--- src/rtl/frame_sync_gate.sv ---
// frame_sync_gate
//   Input conditioning stage ahead of the mean filter. Locks onto start of
//   frame (tuser), checks every line length (tlast) against FRAME_WIDTH and
//   repairs malformed frames. Downstream therefore always sees exactly
//   FRAME_WIDTH x FRAME_HEIGHT beats per frame, with regenerated tuser/tlast.
//   A registered 2-entry skid buffer isolates the upstream ready from the
//   downstream ready.
// Ports
//   clk, rst                 single clock, asynchronous active-high reset
//   s_axis_*                 upstream AXI-Stream (tready is registered)
//   m_axis_*                 downstream AXI-Stream (all outputs registered)
//   err_early_eol            1-cycle pulse: tlast before the last column
//   err_late_eol             1-cycle pulse: no tlast on the last column
//   err_early_sof            1-cycle pulse: tuser on a mid-frame beat
//   frame_cnt                complete frames emitted, wraps at 2^16
module frame_sync_gate #(
  parameter int DATA_WIDTH   = 8,
  parameter int FRAME_WIDTH  = 640,
  parameter int FRAME_HEIGHT = 512
) (
  input  logic                  clk,
  input  logic                  rst,
  input  logic [DATA_WIDTH-1:0] s_axis_tdata,
  input  logic                  s_axis_tvalid,
  input  logic                  s_axis_tlast,
  input  logic                  s_axis_tuser,
  output logic                  s_axis_tready,
  output logic [DATA_WIDTH-1:0] m_axis_tdata,
  output logic                  m_axis_tvalid,
  output logic                  m_axis_tlast,
  output logic                  m_axis_tuser,
  input  logic                  m_axis_tready,
  output logic                  err_early_eol,
  output logic                  err_late_eol,
  output logic                  err_early_sof,
  output logic [15:0]           frame_cnt
);

  localparam int HW = (FRAME_WIDTH  > 1) ? $clog2(FRAME_WIDTH)  : 1;
  localparam int VW = (FRAME_HEIGHT > 1) ? $clog2(FRAME_HEIGHT) : 1;
  localparam logic [HW-1:0] H_LAST = HW'(FRAME_WIDTH - 1);
  localparam logic [VW-1:0] V_LAST = VW'(FRAME_HEIGHT - 1);
  // Buffer entry layout: {eof, tuser, tlast, data}
  localparam int EW = DATA_WIDTH + 3;

  typedef enum logic [1:0] {
    WAIT_SOF  = 2'd0,
    ACTIVE    = 2'd1,
    PAD       = 2'd2,
    DROP_LINE = 2'd3
  } state_t;

  state_t                state_r, state_s;
  logic [HW-1:0]         hcnt_r;
  logic [VW-1:0]         vcnt_r;
  logic [EW-1:0]         ent0_r, ent1_r;
  logic                  v0_r, v1_r;
  logic                  tready_r;
  logic                  pend_v_r, pend_last_r;
  logic [DATA_WIDTH-1:0] pend_data_r;
  logic                  err_early_eol_r, err_late_eol_r, err_early_sof_r;
  logic [15:0]           frame_cnt_r;

  logic                  s_fire_s, pop_s, room_s;
  logic                  at_origin_s, last_col_s, last_px_s;
  logic [1:0]            cnt_s, cnt_n_s;
  logic                  push_s, fwd_s, fwd_last_s, pend_set_s, pend_clr_s;
  logic [DATA_WIDTH-1:0] push_data_s;
  logic [EW-1:0]         push_ent_s;
  logic                  err_early_eol_s, err_late_eol_s, err_early_sof_s;

  // Where the FSM goes after a real (non-padding) beat has been forwarded.
  function automatic state_t after_fwd(input logic in_last, input logic lc, input logic lp);
    state_t nxt;
    if (in_last && !lc) begin
      nxt = PAD;
    end else if (!in_last && lc) begin
      nxt = lp ? WAIT_SOF : DROP_LINE;
    end else if (lp) begin
      nxt = WAIT_SOF;
    end else begin
      nxt = ACTIVE;
    end
    return nxt;
  endfunction

  assign s_fire_s    = s_axis_tvalid & tready_r;
  assign pop_s       = v0_r & m_axis_tready;
  assign cnt_s       = {1'b0, v0_r} + {1'b0, v1_r};
  assign room_s      = (cnt_s < 2'd2);
  assign at_origin_s = (hcnt_r == {HW{1'b0}}) && (vcnt_r == {VW{1'b0}});
  assign last_col_s  = (hcnt_r == H_LAST);
  assign last_px_s   = last_col_s && (vcnt_r == V_LAST);
  // tuser/tlast are regenerated purely from the write-side position.
  assign push_ent_s  = {last_px_s, at_origin_s, last_col_s, push_data_s};
  assign cnt_n_s     = cnt_s + {1'b0, push_s} - {1'b0, pop_s};

  // Next-state logic: decides what (if anything) is written into the buffer.
  always_comb begin
    state_s         = state_r;
    push_s          = 1'b0;
    fwd_s           = 1'b0;
    fwd_last_s      = 1'b0;
    push_data_s     = {DATA_WIDTH{1'b0}};
    pend_set_s      = 1'b0;
    pend_clr_s      = 1'b0;
    err_early_sof_s = 1'b0;
    case (state_r)
      WAIT_SOF: begin
        // tuser wins over tlast; tlast is then judged like any other beat.
        if (s_fire_s && s_axis_tuser) begin
          push_s      = 1'b1;
          fwd_s       = 1'b1;
          fwd_last_s  = s_axis_tlast;
          push_data_s = s_axis_tdata;
          state_s     = after_fwd(s_axis_tlast, last_col_s, last_px_s);
        end else begin
          state_s = WAIT_SOF;
        end
      end
      ACTIVE: begin
        if (s_fire_s) begin
          if (s_axis_tuser && !at_origin_s) begin
            err_early_sof_s = 1'b1;
            pend_set_s      = 1'b1;
            state_s         = PAD;
          end else begin
            push_s      = 1'b1;
            fwd_s       = 1'b1;
            fwd_last_s  = s_axis_tlast;
            push_data_s = s_axis_tdata;
            state_s     = after_fwd(s_axis_tlast, last_col_s, last_px_s);
          end
        end else begin
          state_s = ACTIVE;
        end
      end
      PAD: begin
        // Counters wrap to the origin once the padded frame is complete.
        if (!at_origin_s) begin
          push_s = room_s;
        end else if (pend_v_r) begin
          if (room_s) begin
            push_s      = 1'b1;
            fwd_s       = 1'b1;
            fwd_last_s  = pend_last_r;
            push_data_s = pend_data_r;
            pend_clr_s  = 1'b1;
            state_s     = after_fwd(pend_last_r, last_col_s, last_px_s);
          end else begin
            state_s = PAD;
          end
        end else begin
          state_s = WAIT_SOF;
        end
      end
      DROP_LINE: begin
        if (s_fire_s) begin
          if (s_axis_tuser) begin
            err_early_sof_s = 1'b1;
            pend_set_s      = 1'b1;
            state_s         = PAD;
          end else if (s_axis_tlast) begin
            state_s = ACTIVE;
          end else begin
            state_s = DROP_LINE;
          end
        end else begin
          state_s = DROP_LINE;
        end
      end
      default: begin
        state_s = WAIT_SOF;
      end
    endcase
  end

  // Line-length checks on forwarded beats; one pulse per cycle, SOF highest.
  always_comb begin
    err_early_eol_s = fwd_s & fwd_last_s & ~last_col_s & ~err_early_sof_s;
    err_late_eol_s  = fwd_s & ~fwd_last_s & last_col_s & ~err_early_sof_s & ~err_early_eol_s;
  end

  // FSM, position counters, pending SOF, error pulses and frame counter.
  always_ff @(posedge clk or posedge rst) begin
    if (rst) begin
      state_r         <= WAIT_SOF;
      hcnt_r          <= {HW{1'b0}};
      vcnt_r          <= {VW{1'b0}};
      pend_v_r        <= 1'b0;
      pend_last_r     <= 1'b0;
      pend_data_r     <= {DATA_WIDTH{1'b0}};
      err_early_eol_r <= 1'b0;
      err_late_eol_r  <= 1'b0;
      err_early_sof_r <= 1'b0;
      frame_cnt_r     <= 16'd0;
    end else begin
      state_r         <= state_s;
      err_early_eol_r <= err_early_eol_s;
      err_late_eol_r  <= err_late_eol_s;
      err_early_sof_r <= err_early_sof_s;
      if (push_s) begin
        if (last_col_s) begin
          hcnt_r <= {HW{1'b0}};
          vcnt_r <= (vcnt_r == V_LAST) ? {VW{1'b0}} : vcnt_r + {{(VW-1){1'b0}}, 1'b1};
        end else begin
          hcnt_r <= hcnt_r + {{(HW-1){1'b0}}, 1'b1};
        end
      end
      if (pend_set_s) begin
        pend_v_r    <= 1'b1;
        pend_last_r <= s_axis_tlast;
        pend_data_r <= s_axis_tdata;
      end else if (pend_clr_s) begin
        pend_v_r <= 1'b0;
      end
      if (pop_s && ent0_r[EW-1]) begin
        frame_cnt_r <= frame_cnt_r + 16'd1;
      end
    end
  end

  // Skid buffer: ent0 drives the outputs, ent1 absorbs one beat of stall.
  always_ff @(posedge clk or posedge rst) begin
    if (rst) begin
      ent0_r   <= {EW{1'b0}};
      ent1_r   <= {EW{1'b0}};
      v0_r     <= 1'b0;
      v1_r     <= 1'b0;
      tready_r <= 1'b0;
    end else begin
      // Ready is computed from next occupancy, so it never sees m_axis_tready combinationally.
      tready_r <= (cnt_n_s < 2'd2) && (state_s != PAD);
      if (pop_s) begin
        if (v1_r) begin
          ent0_r <= ent1_r;
          if (push_s) begin
            ent1_r <= push_ent_s;
          end else begin
            v1_r <= 1'b0;
          end
        end else if (push_s) begin
          ent0_r <= push_ent_s;
        end else begin
          v0_r <= 1'b0;
        end
      end else if (push_s) begin
        if (!v0_r) begin
          ent0_r <= push_ent_s;
          v0_r   <= 1'b1;
        end else begin
          ent1_r <= push_ent_s;
          v1_r   <= 1'b1;
        end
      end
    end
  end

  assign s_axis_tready = tready_r;
  assign m_axis_tvalid = v0_r;
  assign m_axis_tdata  = ent0_r[DATA_WIDTH-1:0];
  assign m_axis_tlast  = ent0_r[DATA_WIDTH];
  assign m_axis_tuser  = ent0_r[DATA_WIDTH+1];
  assign err_early_eol = err_early_eol_r;
  assign err_late_eol  = err_late_eol_r;
  assign err_early_sof = err_early_sof_r;
  assign frame_cnt     = frame_cnt_r;

endmodule

--- config.mk ---
export PLATFORM = ihp-sg13g2
export DESIGN_NAME = frame_sync_gate
export DESIGN_NICKNAME = d
export VERILOG_FILES = /design/src/rtl/frame_sync_gate.sv
export SDC_FILE = /design/constraint.sdc
export NUM_CORES = 1
export LEC_CHECK = 0
export BUFFER_PORTS_ARGS = -buffer_cell sg13g2_buf_4
export CORE_ASPECT_RATIO = 1.1
export CORE_UTILIZATION = 55
export DETAILED_ROUTE_END_ITERATION = 16
export MAX_ROUTING_LAYER = Metal4
export PLACE_DENSITY = 0.77
export REMOVE_ABC_BUFFERS = 1
export SKIP_LAST_GASP = 1
export SLEW_MARGIN = 20
export SYNTH_ARGS = -nofsm -noshare
export SYNTH_HDL_FRONTEND = slang
export SYNTH_SLANG_ARGS = --single-unit
--- constraint.sdc ---
create_clock -name clk -period 2.5 [get_ports clk]
set_clock_uncertainty 0.1 [all_clocks]
set_input_delay 0.5 -clock clk [delete_from_list [all_inputs] [get_ports clk]]
set_output_delay 0.5 -clock clk [all_outputs]
set_load 0.1 [all_outputs]
--- ihp-sg13g2_excerpts/config.mk ---
# Some lines of ihp-sg13g2/config.mk
# The design's config.mk overrides what is set with ?=.
export DONT_USE_CELLS += \
sg13g2_lgcp_1 \
sg13g2_sighold \
sg13g2_slgcp_1 \
sg13g2_dfrbp_2
export IO_PLACER_V ?= Metal2
export IO_PLACER_H ?= Metal3
export CORE_MARGIN ?= 17.5
export PLACE_DENSITY ?= 0.65
export MIN_ROUTING_LAYER    ?= Metal2
export MAX_ROUTING_LAYER    ?= Metal5
--- ihp-sg13g2_excerpts/tech.lef ---
# Some lines of ihp-sg13g2/lef/sg13g2_tech.lef
LAYER Metal1
  TYPE ROUTING ;
  DIRECTION HORIZONTAL ;
  PITCH 0.42 ;
  WIDTH 0.16 ;
END Metal1
LAYER Metal2
  TYPE ROUTING ;
  DIRECTION VERTICAL ;
  PITCH 0.48 ;
  WIDTH 0.20 ;
END Metal2
LAYER Metal3
  TYPE ROUTING ;
  DIRECTION HORIZONTAL ;
  PITCH 0.42 ;
  WIDTH 0.20 ;
END Metal3
LAYER Metal4
  TYPE ROUTING ;
  DIRECTION VERTICAL ;
  PITCH 0.48 ;
  WIDTH 0.20 ;
END Metal4
LAYER Metal5
  TYPE ROUTING ;
  DIRECTION HORIZONTAL ;
  PITCH 0.42 ;
  WIDTH 0.20 ;
END Metal5
# Some lines of ihp-sg13g2/lef/sg13g2_stdcell.lef
SITE CoreSite
  CLASS CORE ;
  SIZE 0.48 BY 3.78 ;
END CoreSite
--- ihp-sg13g2_excerpts/setRC.tcl ---
# Some lines of ihp-sg13g2/setRC.tcl
# kohm/um and pF/um, for estimates until the routed wires are extracted.
set_layer_rc -layer Metal2 -resistance 2.53519E-03 -capacitance 1.69121E-04
set_layer_rc -layer Metal3 -resistance 1.54329E-03 -capacitance 1.82832E-04
set_layer_rc -layer Metal4 -resistance 6.31424E-04 -capacitance 1.66454E-04
set_layer_rc -layer Metal5 -resistance 6.84051E-04 -capacitance 8.57431E-05
set_wire_rc -signal -resistance 2.07259E-03 -capacitance 1.73072E-04
set_wire_rc -clock -resistance 2.48603E-03 -capacitance 1.44812E-04
--- ihp-sg13g2_excerpts/cells.lib ---
/* Parts of the Liberty data used for synthesis and timing (excerpt, values as in the source).
   Cells: for some kinds of gate, the type with the most instances after synthesis. Some cells of
   the worst setup path after synthesis are included. Some of that path's arcs have their delay
   table, in full. Further tables are examples, with their first few index points only. Everything
   else is left out. */
/* ihp-sg13g2/lib/sg13g2_stdcell_typ_1p20V_25C.lib */
library (sg13g2_stdcell_typ_1p20V_25C) {
  delay_model : table_lookup;
  capacitive_load_unit (1,pf);
  leakage_power_unit : "1pW";
  time_unit : "1ns";
  voltage_unit : "1V";
  input_threshold_pct_fall : 50;
  input_threshold_pct_rise : 50;
  nom_temperature : 25;
  nom_voltage : 1.2;
  output_threshold_pct_fall : 50;
  output_threshold_pct_rise : 50;
  slew_lower_threshold_pct_fall : 20;
  slew_lower_threshold_pct_rise : 20;
  slew_upper_threshold_pct_fall : 80;
  slew_upper_threshold_pct_rise : 80;
  operating_conditions (sg13g2_stdcell_typ_1p20V_25C) {
    process : 1;
    temperature : 25;
    voltage : 1.2;
  }
  lu_table_template (TIMING_DELAY_7x7ds1) {
    variable_1 : input_net_transition;
    variable_2 : total_output_net_capacitance;
  }
  power_lut_template (passive_POWER_7x1ds1) {
    variable_1 : input_transition_time;
  }
  cell (sg13g2_and4_1) {
    area : 14.5152;
    pin (X) {
      direction : "output";
      function : "(A*B*C*D)";
      timing () {
        related_pin : "C";
        timing_sense : positive_unate;
        timing_type : combinational;
        cell_rise (TIMING_DELAY_7x7ds1) {
          index_1 ("0.0186, 0.0966, 0.174, 0.3294, 0.6408, 1.263, 2.5074");
          index_2 ("0.001, 0.0234, 0.039, 0.0648, 0.108, 0.18, 0.3");
          values ( \
            "0.135677, 0.218892, 0.264012, 0.336482, 0.456441, 0.65585, 0.988265", \
            "0.163985, 0.247489, 0.292928, 0.36531, 0.48539, 0.684994, 1.01794", \
            "0.185561, 0.270213, 0.315775, 0.388469, 0.508559, 0.708161, 1.04128", \
            "0.219531, 0.307341, 0.353256, 0.42628, 0.546785, 0.74646, 1.07889", \
            "0.270197, 0.363509, 0.410133, 0.483019, 0.603446, 0.803371, 1.13614", \
            "0.337828, 0.445484, 0.495133, 0.56716, 0.688023, 0.887675, 1.21953", \
            "0.431613, 0.562597, 0.6174, 0.694354, 0.817206, 1.01706, 1.35046" \
          );
        }
      }
    }
    pin (A) {
      direction : "input";
      capacitance : 0.00236977;
    }
    pin (B) {
      direction : "input";
      capacitance : 0.00249579;
    }
    pin (C) {
      direction : "input";
      capacitance : 0.00249119;
    }
    pin (D) {
      direction : "input";
      capacitance : 0.00249915;
    }
  }
  cell (sg13g2_dfrbpq_1) {
    area : 48.9888;
    cell_leakage_power : 510.516;
    pin (Q) {
      direction : "output";
      function : "IQ";
      timing () {
        related_pin : "CLK";
        timing_sense : non_unate;
        timing_type : rising_edge;
        cell_rise (TIMING_DELAY_7x7ds1) {
          index_1 ("0.0186, 0.0966, 0.174, 0.3294, 0.6408, 1.263, 2.5074");
          index_2 ("0.001, 0.0234, 0.039, 0.0648, 0.108, 0.18, 0.3");
          values ( \
            "0.156312, 0.221556, 0.264872, 0.336742, 0.456284, 0.655461, 0.98727", \
            "0.193883, 0.259702, 0.303134, 0.374646, 0.494267, 0.693571, 1.02603", \
            "0.219552, 0.28525, 0.328671, 0.400172, 0.519756, 0.718981, 1.05283", \
            "0.258003, 0.323679, 0.367198, 0.438686, 0.558207, 0.75734, 1.0894", \
            "0.313349, 0.378983, 0.422406, 0.494019, 0.613563, 0.812697, 1.14462", \
            "0.389671, 0.455303, 0.498808, 0.570266, 0.689911, 0.889149, 1.22102", \
            "0.492522, 0.55849, 0.601935, 0.673454, 0.793027, 0.992345, 1.32417" \
          );
        }
      }
    }
    pin (CLK) {
      direction : "input";
      capacitance : 0.00276968;
      internal_power () {
        rise_power (passive_POWER_7x1ds1) {
          index_1 ("0.0186, 0.0966, 0.174");
          values ( \
            "0.0110468, 0.0106605, 0.0106869" \
          );
        }
      }
    }
    pin (D) {
      direction : "input";
      capacitance : 0.00141962;
    }
    pin (RESET_B) {
      direction : "input";
      capacitance : 0.00508666;
    }
    ff (IQ,IQN) {
      clear : "RESET_B'";
      clocked_on : "CLK";
      next_state : "D";
    }
  }
  cell (sg13g2_inv_1) {
    area : 5.4432;
    cell_leakage_power : 63.0032;
    pin (Y) {
      direction : "output";
      function : "!(A)";
    }
    pin (A) {
      direction : "input";
      capacitance : 0.00286745;
    }
  }
  cell (sg13g2_mux2_1) {
    area : 18.144;
    cell_leakage_power : 246.339;
    pin (X) {
      direction : "output";
      function : "(!S*A0)+(S*A1)";
    }
    pin (A0) {
      direction : "input";
      capacitance : 0.00278055;
    }
    pin (A1) {
      direction : "input";
      capacitance : 0.00288461;
    }
    pin (S) {
      direction : "input";
      capacitance : 0.00505031;
    }
  }
  cell (sg13g2_nand2_1) {
    area : 7.2576;
    cell_leakage_power : 81.2456;
    pin (Y) {
      direction : "output";
      function : "!(A*B)";
    }
    pin (A) {
      direction : "input";
      capacitance : 0.00288593;
    }
    pin (B) {
      direction : "input";
      capacitance : 0.00297812;
    }
  }
  cell (sg13g2_nand4_1) {
    area : 10.8864;
    pin (Y) {
      direction : "output";
      function : "!(A*B*C*D)";
      timing () {
        related_pin : "D";
        timing_sense : negative_unate;
        timing_type : combinational;
        cell_fall (TIMING_DELAY_7x7ds1) {
          index_1 ("0.0186, 0.0966, 0.174, 0.3294, 0.6408, 1.263, 2.5074");
          index_2 ("0.001, 0.0234, 0.039, 0.0648, 0.108, 0.18, 0.3");
          values ( \
            "0.0829563, 0.26089, 0.383439, 0.585524, 0.924268, 1.4886, 2.429", \
            "0.108794, 0.289985, 0.412895, 0.615797, 0.954387, 1.51909, 2.45905", \
            "0.1265, 0.313436, 0.436884, 0.639755, 0.978807, 1.54337, 2.48389", \
            "0.15249, 0.354015, 0.480567, 0.684932, 1.02435, 1.58912, 2.53059", \
            "0.187634, 0.422377, 0.557601, 0.77073, 1.11463, 1.68012, 2.62139", \
            "0.228723, 0.531543, 0.685669, 0.918641, 1.28188, 1.86062, 2.80524", \
            "0.284925, 0.693449, 0.885356, 1.15815, 1.56272, 2.18255, 3.1595" \
          );
        }
      }
    }
    pin (A) {
      direction : "input";
      capacitance : 0.00287103;
    }
    pin (B) {
      direction : "input";
      capacitance : 0.00301034;
    }
    pin (C) {
      direction : "input";
      capacitance : 0.00302907;
    }
    pin (D) {
      direction : "input";
      capacitance : 0.00299934;
    }
  }
  cell (sg13g2_xnor2_1) {
    area : 14.5152;
    cell_leakage_power : 194.767;
    pin (Y) {
      direction : "output";
      function : "!(A^B)";
    }
    pin (A) {
      direction : "input";
      capacitance : 0.00562179;
    }
    pin (B) {
      direction : "input";
      capacitance : 0.00508831;
    }
  }
}
# [Cells and area after synthesis, for the excerpt's cell types]
[synth_cells_by_type] cell_type="dfrbpq_1" n=75 total_area_um2=3674.2
[synth_cells_by_type] cell_type="nand2_1" n=38 total_area_um2=275.8
[synth_cells_by_type] cell_type="mux2_1" n=32 total_area_um2=580.6
[synth_cells_by_type] cell_type="inv_1" n=22 total_area_um2=119.8
[synth_cells_by_type] cell_type="xnor2_1" n=21 total_area_um2=304.8
[synth_cells_by_type] cell_type="nand4_1" n=6 total_area_um2=65.3
[synth_cells_by_type] cell_type="and4_1" n=5 total_area_um2=72.6
[synth_cells_by_type] cell_type="other types (25)" n=154 total_area_um2=1661.6
[synth_cells_by_type] cell_type="total" n=353 total_area_um2=6754.6

# [Cell delays on the worst setup path before layout]
# Ideal clock, no wire load.
[synth_launch] path_type="register to register" launch_clock_arrival_ns=0.0000
[synth_path_arcs] cell_type="dfrbpq_1" arc="CLK -> Q" edge_in_out="rise -> rise" in_slew_ns=0.0000 fanout=9 output_load_pF=0.1236 cell_delay_ns=0.4903 t_out_ns=0.4903
[synth_path_arcs] cell_type="and4_2" arc="B -> X" edge_in_out="rise -> rise" in_slew_ns=0.5050 fanout=5 output_load_pF=0.0163 cell_delay_ns=0.3283 t_out_ns=0.8187
[synth_path_arcs] cell_type="and4_2" arc="C -> X" edge_in_out="rise -> rise" in_slew_ns=0.0798 fanout=4 output_load_pF=0.0140 cell_delay_ns=0.2149 t_out_ns=1.0336
[synth_path_arcs] cell_type="and4_1" arc="C -> X" edge_in_out="rise -> rise" in_slew_ns=0.0758 fanout=2 output_load_pF=0.0078 cell_delay_ns=0.1816 t_out_ns=1.2152
[synth_path_arcs] cell_type="and4_2" arc="D -> X" edge_in_out="rise -> rise" in_slew_ns=0.0681 fanout=4 output_load_pF=0.0145 cell_delay_ns=0.2155 t_out_ns=1.4307
[synth_path_arcs] cell_type="nand4_1" arc="D -> Y" edge_in_out="rise -> fall" in_slew_ns=0.0773 fanout=1 output_load_pF=0.0051 cell_delay_ns=0.1352 t_out_ns=1.5658
[synth_path_arcs] cell_type="xnor2_1" arc="B -> Y" edge_in_out="fall -> fall" in_slew_ns=0.1586 fanout=1 output_load_pF=0.0014 cell_delay_ns=0.1224 t_out_ns=1.6883
[synth_capture] t_arrival_ns=1.6883 t_required_ns=2.2628 slack_ns=0.5746

==> flow_metrics.py <==
metrics = {
    "outcome": {
        "status": "finished with violations",
        "failed_checks": "max-fanout violations",
    },
    "clocking": {
        "htree_levels": 4,
        "cts_resized": 0,
        "cts_tree": "done",
        "cts_sinks": 75,
        "cts.clk_slew.worst_paths_ps": 30,
        "holdBufCountCts": 0,
        "post-cts-setup-buffer-count": 0,
        "cts_made_buffers": 17,
        "clk_latency_ps": 340,
        "clockRootBuffer": "buf_4",
        "cts_buffer_depth": 2,
    },
    "synthesis": {
        "yosys-top-cells-count": "dfrbpq_1 (75), nand2_1 (38), mux2_1 (32)",
        "yosysUniqueCellTypes": 32,
        "synth_most_common_cell": "dfrbpq_1",
        "yosysWarningCount": 1,
        "synth.area.top_cells": "dfrbpq_1 (54%), mux2_1 (8.6%), xnor2_1 (4.5%), nand2_1 (4.1%), o21ai_1 (2.7%)",
        "netlist_instances": 353,
        "synth_top_cell_by_area": "dfrbpq_1",
        "syn-cell-area_mm2": 0.006755,
        "synth_seq_area_share_pct": 54.39,
        "postSynthAreaPerCell_um2": 19.14,
        "synth-main-ff-cell": "dfrbpq_1",
        "synth_seq_cells": 75,
        "yosys.area.top_type_share_pct": 54.39,
    },
    "power_and_ir_drop": {
        "vdd_drop_max_v": 0.002358,
        "p_leak_nw": 309.0,
        "pwr_density_cell_mw_per_mm2": 383.3,
    },
    "place": {
        "dp_hpwl_um": 8414,
        "place_ws_ps": 414.2,
        "port_buffers": 44,
        "gp_congestion": 0.5574,
    },
    "die": {
        "chipHeight_um": 151.2,
        "core_area_mm2": 0.01192,
        "die-area_mm2": 0.02127,
        "start_util_pct": 56.67,
        "ioPinCount": 45,
        "taps": 0,
        "fp.dieW_um": 140.7,
        "rows": 30,
    },
    "grt": {
        "antenna_found_initial": 0,
        "grt_pass1_wl_um": 18040,
        "grt_pass1_vias": 2826,
        "grt.total_usage_pct": 10.39,
        "grt_overflow": 0,
        "grt_max_degree": 17,
    },
    "hold_path": {
        "hold_path.class": "register to register",
    },
    "routing": {
        "finalWirelength_um": 11030,
        "wire_per_inst_um": 25.82,
        "drtIter0Drc": 189,
        "viasPerCell": 6.419,
        "drcViolationCount": 0,
        "drtPass1Iterations": 4,
        "vias": 2741,
        "ant_nets": 0,
    },
    "timing": {
        "min_period_over_period_pct": 79.51,
        "slew_violations": 0,
        "max_slew_margin_pct": 83.79,
        "min_period_ps": 1988,
        "fmax_ghz": 0.5031,
        "finalHoldViolations": 0,
        "final.setup.tns_ps": 0,
        "setup_viol": 0,
        "fin_ws_ps": 512.2,
        "drv_fanout": 1,
        "tightest_slew_ps": 406.5,
        "rsz0062_at_grt": "false",
    },
    "critical_path": {
        "crit_required_ps": 2600,
        "arrival_ps": 2090,
        "critical_path_class": "register to register",
        "cp-end-kind": "register",
        "start_kind": "register",
        "r2r_setup_slack_ps": 510,
        "crit_fanout": 8,
    },
    "final_layout": {
        "diodes": 0,
        "finish.net_count": 438,
        "drive_gt1_share_pct": 17.56,
        "syn2layout_area_growth_pct": 15.77,
    },
    "run": {
        "maxCapViolations": 0,
    },
}
## placed cells by master (no fill, tap or decap)
cell type	synthesis	routed
nor2_2	2	2
nand2b_1	4	4
nand3b_1	6	6
nor4_1	5	5
or2_1	3	3
nor4_2	3	3
nand2_1	38	38
a221oi_1	4	4
nor2b_1	4	4
inv_1	22	27
o21ai_1	20	20
a21oi_1	13	13
xor2_1	12	12
a21o_1	1	1
and3_1	5	5
nand4_1	6	6
buf_4	2	45
buf_2	3	1
xnor2_1	21	21
nor3_2	5	5
buf_1	14	28
nand3_1	9	9
nor3_1	7	7
mux2_1	32	32
a22oi_1	11	11
buf_8	2	16
dfrbpq_1	75	75
and2_1	5	5
and4_2	3	3
nor2_1	9	9
and4_1	5	5
or3_1	2	2
## stage by stage
step | util (%) | instance area [um2] | total power [mW] | hold slack (ps) | instances
3_5_place_dp | 62.09 | 7401 | 2.216 | 175.6 | 405
3_3_place_gp | 62.09 | 7401 | 2.205 | 172.7 | 405
5_1_grt | 65.60 | 7820 | 3.110 | 196.8 | 427
6_report | 65.60 | 7820 | 2.998 | 180.2 | 427
4_1_cts | 65.60 | 7820 | 3.016 | 184.6 | 427
2_1_floorplan | - | 6550 | 2.106 | 169.4 | 332
## cell type report
| class | instances | area [um2] |
|---|---|---|
| fill | 560 | 4101 |
| clock buffer | 17 | 391.9 |
| sequential | 75 | 3674 |
| inverter | 22 | 119.8 |
| multi-input combinational | 235 | 2756 |
| timing repair buffer | 73 | 851.0 |
| clock inverter | 5 | 27.22 |
## final timing paths
check	end	cells past startpoint	from
min reg2reg	frame_cnt[15]$_DFFE_PP0P_	1	frame_cnt[15]$_DFFE_PP0P_
max	hcnt_r[8]$_DFFE_PP0P_	8	hcnt_r[7]$_DFFE_PP0P_
max reg2reg	hcnt_r[8]$_DFFE_PP0P_	8	hcnt_r[7]$_DFFE_PP0P_
min	frame_cnt[15]$_DFFE_PP0P_	1	frame_cnt[15]$_DFFE_PP0P_
max in group asynchronous	state_r[0]$_DFF_PP0_	5	rst
min in group asynchronous	hcnt_r[2]$_DFFE_PP0P_	2	rst
## power by group
part | switching, mW | internal (mW)
clock network | 0.311 | 0.488
registers | 0.0726 | 1.75
logic | 0.225 | 0.155
total | 0.608 | 2.39
## routing by layer
metal | routed length (um) | part of all wire (%) | vias to the layer above | GRT usage [%]
Metal1 | - | - | 1427 | -
Metal2 | 5997 | 54 | 1233 | 19.94
Metal3 | 4543 | 41 | 81 | 10.97
Metal4 | 484 | 4.4 | 0 | 0.08496
Metal5 | 0 | 0 | - | -
## logic make-up (layout without fill, tap and decap cells)
family                 Yosys count  count (layout)  share of synthesized area [%]
AND/OR/NAND/NOR                121             121                          17.86
flip-flops                      75              75                          54.39
AO/OA/AOI/OAI                   49              49                          7.247
buffers and inverters           43             117                          4.808
XOR/XNOR                        33              33                          7.091
multiplexers                    32              32                          8.596
## worst max-delay path, cell delays in order (launching register included)
cell and delay (ps):
dfrbpq_1 250, nor4_2 190, and3_1 160, a21oi_1 100
a221oi_1 380, buf_1 240, buf_1 210, nand3b_1 130
xnor2_1 100
## flip-flops by register name, indices dropped and copies added, names as in the netlist
register       flops
pend_data_r        8
m_axis_tvalid      1
vcnt_r             9
hcnt_r            10
err_early_sof      1
s_axis_tready      1
pend_v_r           1
ent0_r            11
state_r            2
frame_cnt         16
err_early_eol      1
pend_last_r        1
ent1_r            11
v1_r               1
err_late_eol       1
No activity file was read; power rests on OpenSTA's default activity.
